`src/rtl/gray_ctr.sv`:
```
// rtl/gray_ctr.sv - free-running registered Gray-code counter
// Optional checkers compiled only when GRAY_CTR_ASSERT_EN is defined.
`timescale 1ns/1ps
module gray_ctr #(
  parameter int WIDTH = 4
) (
  input  logic             clk,
  input  logic             reset,
  output logic [WIDTH-1:0] q
);

  generate
    if (WIDTH < 1) begin : g_bad_width
      $error("gray_ctr: WIDTH must be >= 1");
    end
  endgenerate

  logic [WIDTH-1:0] r_bin;
  logic [WIDTH-1:0] r_q;
  logic [WIDTH-1:0] w_bin_next;
  logic [WIDTH-1:0] w_gray_next;

  assign w_bin_next  = r_bin + WIDTH'(1);
  assign w_gray_next = w_bin_next ^ (w_bin_next >> 1);

  // q is loaded with the Gray code of the new binary value on the same edge,
  // so it is always a plain flop output with no logic after it.
  always_ff @(posedge clk or negedge reset) begin
    if (!reset) begin
      r_bin <= '0;
      r_q   <= '0;
    end else begin
      r_bin <= w_bin_next;
      r_q   <= w_gray_next;
    end
  end

  assign q = r_q;

`ifdef GRAY_CTR_ASSERT_EN
  logic [WIDTH-1:0] r_prev_q;
  logic             r_prev_valid;

  always @(posedge clk or negedge reset) begin
    if (!reset) begin
      r_prev_valid <= 1'b0;
      r_prev_q     <= '0;
    end else begin
      r_prev_valid <= 1'b1;
      r_prev_q     <= r_q;
    end
  end

  always @(negedge clk) begin
    if (reset) begin
      if ($isunknown(r_q))
        $error("%t gray_ctr: q unknown (old %h new %h)", $time, r_prev_q, r_q);
      if (r_q != (r_bin ^ (r_bin >> 1)))
        $error("%t gray_ctr: q %h not gray of bin %h", $time, r_q, r_bin);
      if (r_prev_valid && ($countones(r_q ^ r_prev_q) != 1))
        $error("%t gray_ctr: q changed %h -> %h", $time, r_prev_q, r_q);
    end
  end
`endif

endmodule

```
`config.mk`:
```
export PLATFORM = ihp-sg13g2
export DESIGN_NAME = gray_ctr
export DESIGN_NICKNAME = d
export VERILOG_FILES = /design/src/rtl/gray_ctr.sv
export SDC_FILE = /design/constraint.sdc
export NUM_CORES = 1
export LEC_CHECK = 0
export BUFFER_PORTS_ARGS = -buffer_cell sg13g2_buf_2
export CORE_AREA = 20 20 83 86
export DETAILED_ROUTE_END_ITERATION = 10
export DIE_AREA = 0 0 103 106
export PLACE_DENSITY = 0.38
export SYNTH_ARGS = -nofsm -noshare
export SYNTH_HDL_FRONTEND = slang
export SYNTH_SLANG_ARGS = --single-unit
```
`constraint.sdc`:
```
create_clock -name clk -period 1.05 [get_ports clk]
set_clock_uncertainty 0.15 [all_clocks]
set_input_delay 0.105 -clock clk [delete_from_list [all_inputs] [get_ports clk]]
set_output_delay 0.105 -clock clk [all_outputs]
set_load 0.02 [all_outputs]
```
==> results of run 1 <==
[layout make-up]
cell class | instances | area, um2 | share of cell area, %
clock buffer | 3 | 27.22 | 5.068
inverter | 2 | 10.89 | 2.027
multi-input combinational | 9 | 105.2 | 19.59
clock inverter | 1 | 5.443 | 1.014
timing repair buffer | 5 | 45.36 | 8.446
sequential | 7 | 342.9 | 63.85
[flip-flops by register name, indices dropped and copies added, names as in the netlist]
register and flops:
q 3, r_bin 4
[synthesized netlist by cell type (all sizes together)]
cell type and instances:
dfrbpq 7, xnor2 4, inv 2, a21oi 1, buf 1, nand2 1, nand3 1, nor2 1
xor2 1
[stage by stage]
step                hold slack, ns  utilization, %
global route               0.04717           14.23
finish                     0.04395           14.23
detailed placement          0.1493           13.37
global placement            0.1395           13.37
CTS                        0.04703           14.23
floorplan                  0.05201               -
[kinds of logic (layout without fill, tap and decap cells)]
kind of cell	count (synthesis)	in the layout	synth area share [%]
AO/OA/AOI/OAI	1	1	1.946
XOR/XNOR	5	5	15.56
buffers and inverters	3	11	3.891
flip-flops	7	7	73.54
AND/OR/NAND/NOR	3	3	5.058
[routing by layer]
| layer | vias up | global-route usage [%] | wire, um |
|---|---|---|---|
| Metal5 | - | 0 | 0 |
| Metal4 | 0 | 0 | 0 |
| Metal3 | 0 | 2.041 | 351 |
| Metal2 | 64 | 1.931 | 297 |
| Metal1 | 78 | - | - |
[final timing paths]
check | start | end | slack, ns | depth (start not counted)
max in group asynchronous | reset | q[2] | 0.69 | 1
max reg2reg | r_bin[1] | r_bin[3] | 0.33 | 2
min in group clk | r_bin[3] | r_bin[3] | 0.16 | 1
max | r_bin[3] | q[3] | 0.31 | 1
min reg2reg | r_bin[3] | r_bin[3] | 0.16 | 1
min | reset | r_bin[0] | 0.04 | 1
[power by group through the flow]
stage | combinational [mW] | sequential [mW] | clock, mW
after global placement | 0.00418 | 0.355 | 0
after global routing | 0.00491 | 0.351 | 0.133
final | 0.00416 | 0.351 | 0.118
after CTS | 0.00448 | 0.351 | 0.122
after detailed placement | 0.00441 | 0.355 | 0
after floorplan | 0.00000145 | 0.356 | 0
==> metrics.md, run 1 <==
| Metric | Value |
|---|---|
| Non-Filler Instances | 27 |
| Clock Pin Slew Worst Setup and Hold Paths | 0.04 ns |
| Sequential area share after synthesis | 73.54% |
| Yosys reg bits | 7 |
| Cts bufs inserted | 3 |
| Initial antenna violation count | 0 |
| Clock sink total | 7 |
| Placed instance area | 504.4 um2 |
| Count of final max-slew check failures | 0 |
| Rel. slew slack | 95.47% |
| CP Capture Type | output pin |
| Number of global-route vias before repair | 166 |
| Setup_tns | 0 ns |
| Diodes inserted | 0 |
| # Taps | 0 |
| RSZ-0062 raised after global routing | no |
| NetSw | 61.73 uW |
| Wire length per cell | 24.04 um |
| DRC viols | 0 |
| Synth area leader | dfrbpq_1 |
| Critical path, cell by cell | buf_2 |
| PD cells | 881.7 mW/mm2 |
| I/O Pins | 6 |
| Port Buffer Count | 5 |
| H-tree lvl count | 1 |
| Count of cell types in the netlist | 9 |
| Hold buffers post-CTS | 0 |
| Total GRT Usage | 1.002% |
| Global route overflow | 0 |
| Postcts setup bufs | 0 |
| Post-route antenna net violation count | 0 |
| Syn_area_per_cell | 24.54 um2 |
| Status | complete, no violations |
| Setup slack after layout | 0.3104 ns |
| Area share of the largest cell type after synthesis | 73.54% |
| Die Ht | 106 um |
| Later-pin clock latency in the skew report | 0.15 ns |
| Final period util | 70.44% |
| # setup viols final | 0 |
| Via density | 5.259 |
| Synth Warn # | 1 |
| Worst-path maximum fanout | 3 |
| Cts repair resizes | 0 |
| Worst Tran Pin Value | 0.1136 ns |
| Cell area after synthesis | 466.3 um2 |
| Minimum clock period after layout | 0.7396 ns |
| Fmax | 1.352 GHz |
| Final wirelength | 649 um |
| Synth-to-layout area growth | 15.17% |
| Clk buf depth | 2 |
| DRT Pass-1 Iters | 2 |
| Placer Congestion | 0.4768 |
| Placed cell count | 23 |
| Flop pwr share | 74.2% |
| PnR Total Power | 473.5 uW |
| Final hold vios | 0 |
| Share of cells above drive strength 1 | 29.63% |
| CP Class | reg2out |
| Total die area | 0.01092 mm2 |
| Die width | 103 um |
| CP peak stage delay | 0.22 ns |
| Core Box Area | 0.003774 mm2 |
| Synth area leaders | dfrbpq_1 (74%), xnor2_1 (12%), xor2_1 (3.1%) |
| Pins over their fanout limit | 0 |
| Kind of cell adding the most delay to the critical path | flip-flops |
| Clock root cell | buf_2 |
| Largest net degree at the start of global routing | 8 |
| Commonest non-fill, non-tap cell in the layout | buf_2 |
| Clock share of power | 24.9% |
| Switching share of total power | 13.04% |
| Hold Path Class | in2async |
| LEAKAGE | 202.2 nW |
| Most frequent cells in the layout | buf_2 (8), dfrbpq_1 (7), xnor2_1 (4) |
| P_int | 411.6 uW |
| Startpoint type of the worst setup path | flop |
| VDD IR max | 2017 uV |
| Syn nets | 21 |
| Slowest-stage cell, CP | dfrbpq_1 |
| # rows | 16 |
| Worst Path Arrival | 0.48 ns |
| Max-cap violations | 0 |
| Buf/Inv on CP | 1 |
| Nets | 30 |
| Layout fillers | 283 |
| Global-route wire length before repair | 986 um |
| CTS tree | built |
| Cell count after synthesis | 19 |
| 1st-iter DRT viols | 3 |
| Vias | 142 |
| Design area | 537.1 um2 |
| Pre-CTS setup slack | 0.3331 ns |
| CP required | 0.79 ns |
| Combinational Power Share | 0.9% |
| Starting Density | 12.36% |
Note: power is estimated with default switching activity, not from simulation.
==> inputs of run 2 (changes only) <==
- ABC_AREA: unset -> 1
- clock period: 1.05 -> 0.8 ns (I/O delays scaled with it)
==> run 2 against run 1 <==
Effect of this change: via count up 4.2%; clock power up 28%; total power up 31%; register-to-register slack worse by 0.28 ns; critical path depth up 2; sequential power up 32%; global-route usage about the same; critical endpoint is now q[1].
==> metrics.md, run 2 <==
| Metric | Value |
|---|---|
| # rows | 16 (unchanged) |
| Worst-path maximum fanout | 4 (was 3) |
| CP peak stage delay | 0.21 ns (was 0.22 ns) |
| Cts bufs inserted | 3 (unchanged) |
| Diodes inserted | 0 (unchanged) |
| Clock root cell | buf_2 (unchanged) |
| Syn nets | 25 (was 21) |
| Postcts setup bufs | 0 (unchanged) |
| Pre-CTS setup slack | 0.03890 ns (was 0.3331 ns) |
| # setup viols final | 0 (unchanged) |
| Register with the most flip-flops | r_bin (unchanged) |
| Synth cell count leaders | dfrbpq_1 (7), inv_1 (4), nand2_1 (3), nand3_1 (3), xnor2_1 (2) (was dfrbpq_1 (7), xnor2_1 (4), inv_1 (2)) |
| Fmax | 1.340 GHz |
| Status | complete, no violations (unchanged) |
| Top_reg_cell synth | dfrbpq_1 (unchanged) |
| Pins over their fanout limit | 0 (unchanged) |
| Max-cap violations | 0 (unchanged) |
| Total GRT Usage | 1.031% (was 1.002%) |
| Via density | 4.774 (was 5.259) |
| LEAKAGE | 201.9 nW (was 202.2 nW) |
| Largest net degree at the start of global routing | 8 (unchanged) |
| CP most frequent cell | nand3_1 |
| Non-Filler Instances | 31 (was 27) |
| VDD IR max | 2002 uV (was 2017 uV) |
| Wire length per cell | 20.81 um (was 24.04 um) |
| Synth Warn # | 1 (unchanged) |
| Commonest non-fill, non-tap cell in the layout | buf_2 (unchanged) |
| I/O Pins | 6 (unchanged) |
| Cell count after synthesis | 23 (was 19) |
| Synth-to-layout area growth | 15.36% (was 15.17%) |
| Global-route wire length before repair | 979 um (was 986 um) |
| DRT Pass-1 Iters | 2 (unchanged) |
| Syn_area_per_cell | 21.06 um2 (was 24.54 um2) |
| PD cells | 1111 mW/mm2 (was 881.7 mW/mm2) |
| Rel. slew slack | 94.73% (was 95.47%) |
| CP required | 0.68 ns (was 0.79 ns) |
| Setup_tns | 0 ns (unchanged) |
| Slowest-stage cell, CP | dfrbpq_2 (was dfrbpq_1) |
| Startpoint type of the worst setup path | flop (unchanged) |
| PnR Total Power | 620.8 uW (was 473.5 uW) |
| Placed cell count | 27 (was 23) |
| Share of cells above drive strength 1 | 35.48% (was 29.63%) |
| RSZ-0062 raised after global routing | no (unchanged) |
| Largest register FFs | 4 (unchanged) |
| Count of final max-slew check failures | 0 (unchanged) |
| Setup slack after layout | 0.05388 ns (was 0.3104 ns) |
| Die width | 103 um (unchanged) |
| Final hold vios | 0 (unchanged) |
| Number of global-route vias before repair | 168 (was 166) |
| Yosys reg bits | 7 (unchanged) |
| CP Capture Type | flop (was output pin) |
| Initial antenna violation count | 0 (unchanged) |
| Post-route antenna net violation count | 0 (unchanged) |
| Count leader, synth | dfrbpq_1 (unchanged) |
| Clk buf depth | 2 (unchanged) |
| Final wirelength | 645 um (was 649 um) |
| Most frequent cells in the layout | buf_2 (8), inv_1 (5), dfrbpq_1 (5) (was buf_2 (8), dfrbpq_1 (7), xnor2_1 (4)) |
| Area share of the largest cell type after synthesis | 70.79% (was 73.54%) |
| Total die area | 0.01092 mm2 (unchanged) |
| CP Class | reg2reg (was reg2out) |
| Nets | 34 (was 30) |
| Synth area leader | dfrbpq_1 (unchanged) |
| Worst Path Arrival | 0.63 ns (was 0.48 ns) |
| Clock Pin Slew Worst Setup and Hold Paths | 0.04 ns (about the same) |
| Placer Congestion | 0.4678 (was 0.4768) |
| Vias | 148 (was 142) |
| Cell area after synthesis | 484.4 um2 (was 466.3 um2) |
| DRC viols | 0 (unchanged) |
| Global route overflow | 0 (unchanged) |
| # Taps | 0 (unchanged) |
| Starting Density | 12.84% (was 12.36%) |
| Sequential area share after synthesis | 70.79% (was 73.54%) |
| Later-pin clock latency in the skew report | 0.14 ns (was 0.15 ns) |
| Synth area leaders | dfrbpq_1 (71%), xnor2_1 (6.0%), nand3_1 (5.6%) (was dfrbpq_1 (74%), xnor2_1 (12%), xor2_1 (3.1%)) |
| 1st-iter DRT viols | 2 (was 3) |
| Die Ht | 106 um (unchanged) |
| Port Buffer Count | 5 (unchanged) |
| Worst Tran Pin Value | 0.1321 ns (was 0.1136 ns) |
| Hold Path Class | in2async (unchanged) |
| Clock sink total | 7 (unchanged) |
| Critical path, cell by cell | nand3_1, nand3_1, nand2_1 (was buf_2) |
| Final period util | 93.26% |
| Count of cell types in the netlist | 9 (unchanged) |
| H-tree lvl count | 1 (unchanged) |
| Minimum clock period after layout | 0.7461 ns |
| CTS tree | built (unchanged) |
| Core Box Area | 0.003774 mm2 (unchanged) |
| Post-DP HPWL | 499.8 um |
==> run 2: changes by cell type after synthesis, moves of 2 or more <==
cell,previous run,this run
inv_1,2,4
nand2_1,1,3
nand3_1,1,3
xnor2_1,4,2
==> run 2: metrics by stage <==
stage                     util, %  instance area, um2  hold slack [ns]
after global routing        14.81               558.8          0.02076
after CTS                   14.71               555.2          0.02334
after detailed placement    13.85               522.5           0.1463
after global placement      13.85               522.5           0.1484
after floorplan                 -               484.4          0.02701
final                       14.81               558.8          0.02273
==> run 2: timing repair <==
action	CTS	global route
gates resized for setup	0	2
endpoints found under the setup margin	0	2
hold buffers	0	0
==> run 2: final cells by class <==
class	count	area, um2
Clock buffer	3	27.22
Clock inverter	1	5.443
Fill cell	280	3215
Inverter	4	21.77
Multi-Input combinational cell	11	112.5
Sequential cell	7	346.6
Timing Repair Buffer	5	45.36
==> run 2: cells by family (layout without fill, tap and decap cells) <==
| logic type | count (synthesis) | in the layout | synth area share (%) |
|---|---|---|---|
| flip-flops | 7 | 7 | 70.79 |
| buffers and inverters | 5 | 13 | 5.993 |
| AND/OR/NAND/NOR | 8 | 8 | 14.23 |
| XOR/XNOR | 3 | 3 | 8.989 |
==> run 2: report_power, final <==
group / switching [mW] / internal (mW) / total (mW)
clock: 0.0737 / 0.0776 / 0.151
combinational: 0.00413 / 0.00134 / 0.00547
sequential: 0 / 0.464 / 0.464
total: 0.0778 / 0.543 / 0.621
==> run 2: path summary, 6_finish.rpt <==
check / from / endpoint / slack (ns) / depth (start not counted)
worst max-delay path: r_bin[1] / q[1] / 0.05 / 3
worst min-delay path: reset / r_bin[0] / 0.02 / 1
worst max register to register: r_bin[1] / q[1] / 0.05 / 3
worst min register to register: r_bin[1] / q[0] / 0.13 / 1
max in group asynchronous: reset / q[0] / 0.46 / 1
min in group clk: r_bin[1] / q[0] / 0.13 / 1
==> run 2: critical path: cells and delay by family, from the launching register on <==
kind	cells	cell delay (ns)
simple gates	3	0.27
flops	1	0.21
==> run 2: metal layers <==
metal / routed length, um / track usage, % / up-vias
Metal1: - / - / 89
Metal2: 296 / 1.839 / 59
Metal5: 0 / 0 / -
Metal3: 349 / 2.205 / 0
Metal4: 0 / 0 / 0
==> inputs of run 3 (changes only) <==
- CELL_PAD_IN_SITES_DETAIL_PLACEMENT: unset -> 0
- CELL_PAD_IN_SITES_GLOBAL_PLACEMENT: unset -> 2
- PLACE_DENSITY: 0.38 -> 0.46
==> run 3 against run 2 <==
Effect of this change: first-iteration DRC count rose to 3.0 times the previous value; register-to-register slack about the same; sequential share of layout area unchanged; via count up 4.7%; utilization unchanged; cell count unchanged; worst hold slack worse by 0.0054 ns; critical path type unchanged; largest power group unchanged.
==> metrics.md, run 3 (synthesis results as in run 2) <==
| Metric | Value |
|---|---|
| Clock sink total | 7 (unchanged) |
| Cts bufs inserted | 3 (unchanged) |
| Global-route wire length before repair | 1.080 mm (was 979 um) |
| R2r endpoint | q[1] (unchanged) |
| Placer Congestion | 0.4972 (was 0.4678) |
| Final core utilization | 14.81% (unchanged) |
| Worst Tran Pin Value | 0.1356 ns (was 0.1321 ns) |
| Worst Setup SP | r_bin[1] (unchanged) |
| I/O Pins | 6 (unchanged) |
| Count of final max-slew check failures | 0 (unchanged) |
| PnR Total Power | 625.6 uW (was 620.8 uW) |
| Wire length per cell | 22.48 um (was 20.81 um) |
| WL Metal3 | 427 um (was 349 um) |
| R2R depth | 3 (unchanged) |
| DRC viols | 0 (unchanged) |
| CP Capture Type | flop (unchanged) |
| LEAKAGE | 201.5 nW (was 201.9 nW) |
| Clock root cell | buf_2 (unchanged) |
| Max-cap violations | 0 (unchanged) |
| Layout fillers | 284 (was 280) |
| Top layer in use | Metal3 (unchanged) |
| Fmax | 1.319 GHz (was 1.340 GHz) |
| CP Class | reg2reg (unchanged) |
| End of the critical path | q[1] (unchanged) |
| Post-route antenna net violation count | 0 (unchanged) |
| Startpoint type of the worst setup path | flop (unchanged) |
| Number of global-route vias before repair | 184 (was 168) |
| Clock Pin Slew Worst Setup and Hold Paths | 0.05 ns (was 0.04 ns) |
| CP required | 0.68 ns (about the same) |
| Synth-to-layout area growth | 15.36% (unchanged) |
| CP peak stage delay | 0.21 ns (about the same) |
| CP most frequent cell | nand3_1 (unchanged) |
| PD cells | 1120 mW/mm2 (was 1111 mW/mm2) |
| Worst Path Arrival | 0.64 ns (was 0.63 ns) |
| Slowest-stage cell, CP | dfrbpq_2 (unchanged) |
| RSZ-0062 raised after global routing | yes (was no) |
| # setup viols final | 0 (unchanged) |
| Initial antenna violation count | 0 (unchanged) |
| Non-Filler Instances | 31 (unchanged) |
| Final wirelength | 697 um (was 645 um) |
| DRT Pass-1 Iters | 2 (unchanged) |
| Total die area | 0.01092 mm2 (unchanged) |
| Hold Path Class | in2async (unchanged) |
| Global route overflow | 0 (unchanged) |
| Via density | 5.000 (was 4.774) |
| CTS tree | built (unchanged) |
| Nets | 34 (unchanged) |
| Placed instance area | 522.5 um2 (unchanged) |
| Rel. slew slack | 94.59% (was 94.73%) |
| # rows | 16 (unchanged) |
| Core Box Area | 0.003774 mm2 (unchanged) |
| Minimum clock period after layout | 0.7582 ns (was 0.7461 ns) |
| Largest register FFs | 4 (unchanged) |
| 1st-iter DRT viols | 6 (was 2) |
| Later-pin clock latency in the skew report | 0.15 ns (was 0.14 ns) |
| Die width | 103 um (unchanged) |
| Final period util | 94.78% (was 93.26%) |
| Vias | 155 (was 148) |
| Share of cells above drive strength 1 | 35.48% (unchanged) |
| Port Buffer Count | 5 (unchanged) |
| Clk buf depth | 2 (unchanged) |
| Die Ht | 106 um (unchanged) |
| VDD IR max | 2407 uV (was 2002 uV) |
| Placed cell count | 27 (unchanged) |
| Post-DP HPWL | 559.6 um (was 499.8 um) |
| Metal2 wire length | 269 um (was 296 um) |
| Starting Density | 12.84% (unchanged) |
| Design area | 558.8 um2 (unchanged) |
| Metal4 Wirelength | 0 um (unchanged) |
| # Taps | 0 (unchanged) |
| H-tree lvl count | 1 (unchanged) |
| Worst reg-to-reg setup slack | 0.04 ns (was 0.05 ns) |
| Pins over their fanout limit | 0 (unchanged) |
| Commonest non-fill, non-tap cell in the layout | buf_2 (unchanged) |
| Critical path, cell by cell | nand3_1, nand3_1, nand2_1 (unchanged) |
| Worst-path maximum fanout | 4 (unchanged) |
| Final hold vios | 0 (unchanged) |
| Diodes inserted | 0 (unchanged) |
| R2r startpoint | r_bin[1] (unchanged) |
| Largest net degree at the start of global routing | 8 (unchanged) |
| Status | complete, no violations (unchanged) |
| Register with the most flip-flops | r_bin (unchanged) |
| Most frequent cells in the layout | buf_2 (8), inv_1 (5), dfrbpq_1 (5) (unchanged) |
| Total GRT Usage | 1.089% (was 1.031%) |
## run 3: cell counts in the layout (fill, tap and decap cells not counted)
Identical to the previous run, type by type.
## run 3: worst max-delay path, delay by kind of cell, from the launching register on
family           cells  cell delay (ns)
DFF                  1             0.21
and+or+nand+nor      3             0.28
## run 3: worst min path at each step
stage	startpoint	to	slack, ns	cells past startpoint
after floorplan	reset	q[0]	0.03	0
after global placement	r_bin[3]	q[2]	0.14	1
after detailed placement	r_bin[0]	r_bin[0]	0.16	1
after CTS	reset	r_bin[3]	0.01	1
after global routing	reset	r_bin[3]	0.02	1
final	reset	r_bin[3]	0.02	1
## run 3: layer usage
metal   track usage (%)  vias to the layer above
Metal1                -                       89
Metal2            1.517                       66
Metal3            2.633                        0
Metal4                0                        0
Metal5                0                        -
## run 3: layout make-up
| cell class | count | area (um2) | area share [%] |
|---|---|---|---|
| flip-flops and latches | 7 | 346.6 | 62.01 |
| multi-input cells | 11 | 112.5 | 20.13 |
| repair buffers | 5 | 45.36 | 8.117 |
| clock buffers | 3 | 27.22 | 4.870 |
| inverters | 4 | 21.77 | 3.896 |
| clock inverters | 1 | 5.443 | 0.9740 |
## run 3: where the power goes
part	switching (mW)	total [mW]	internal, mW
combinational	0.00422	0.00556	0.00134
clock	0.0785	0.156	0.0777
sequential	0	0.464	0.464
total	0.0827	0.626	0.543
## run 3: what timing repair did
item / in CTS / in global routing
gates resized for setup: 1 / 1
setup buffers: 0 / 0
endpoints found under the setup margin: 1 / 3
pin swaps: 1 / 1
hold buffers: 0 / 0
## run 3: stage by stage
step | hold slack [ns] | setup TNS [ns] | setup slack, ns
after floorplan | 0.02701 | 0 | 0.08778
after global placement | 0.1389 | 0 | 0.01361
after detailed placement | 0.1562 | 0 | 0.01116
after CTS | 0.01341 | 0 | 0.006174
after global routing | 0.01548 | -0.01635 | -0.01635
final | 0.01733 | 0 | 0.04179
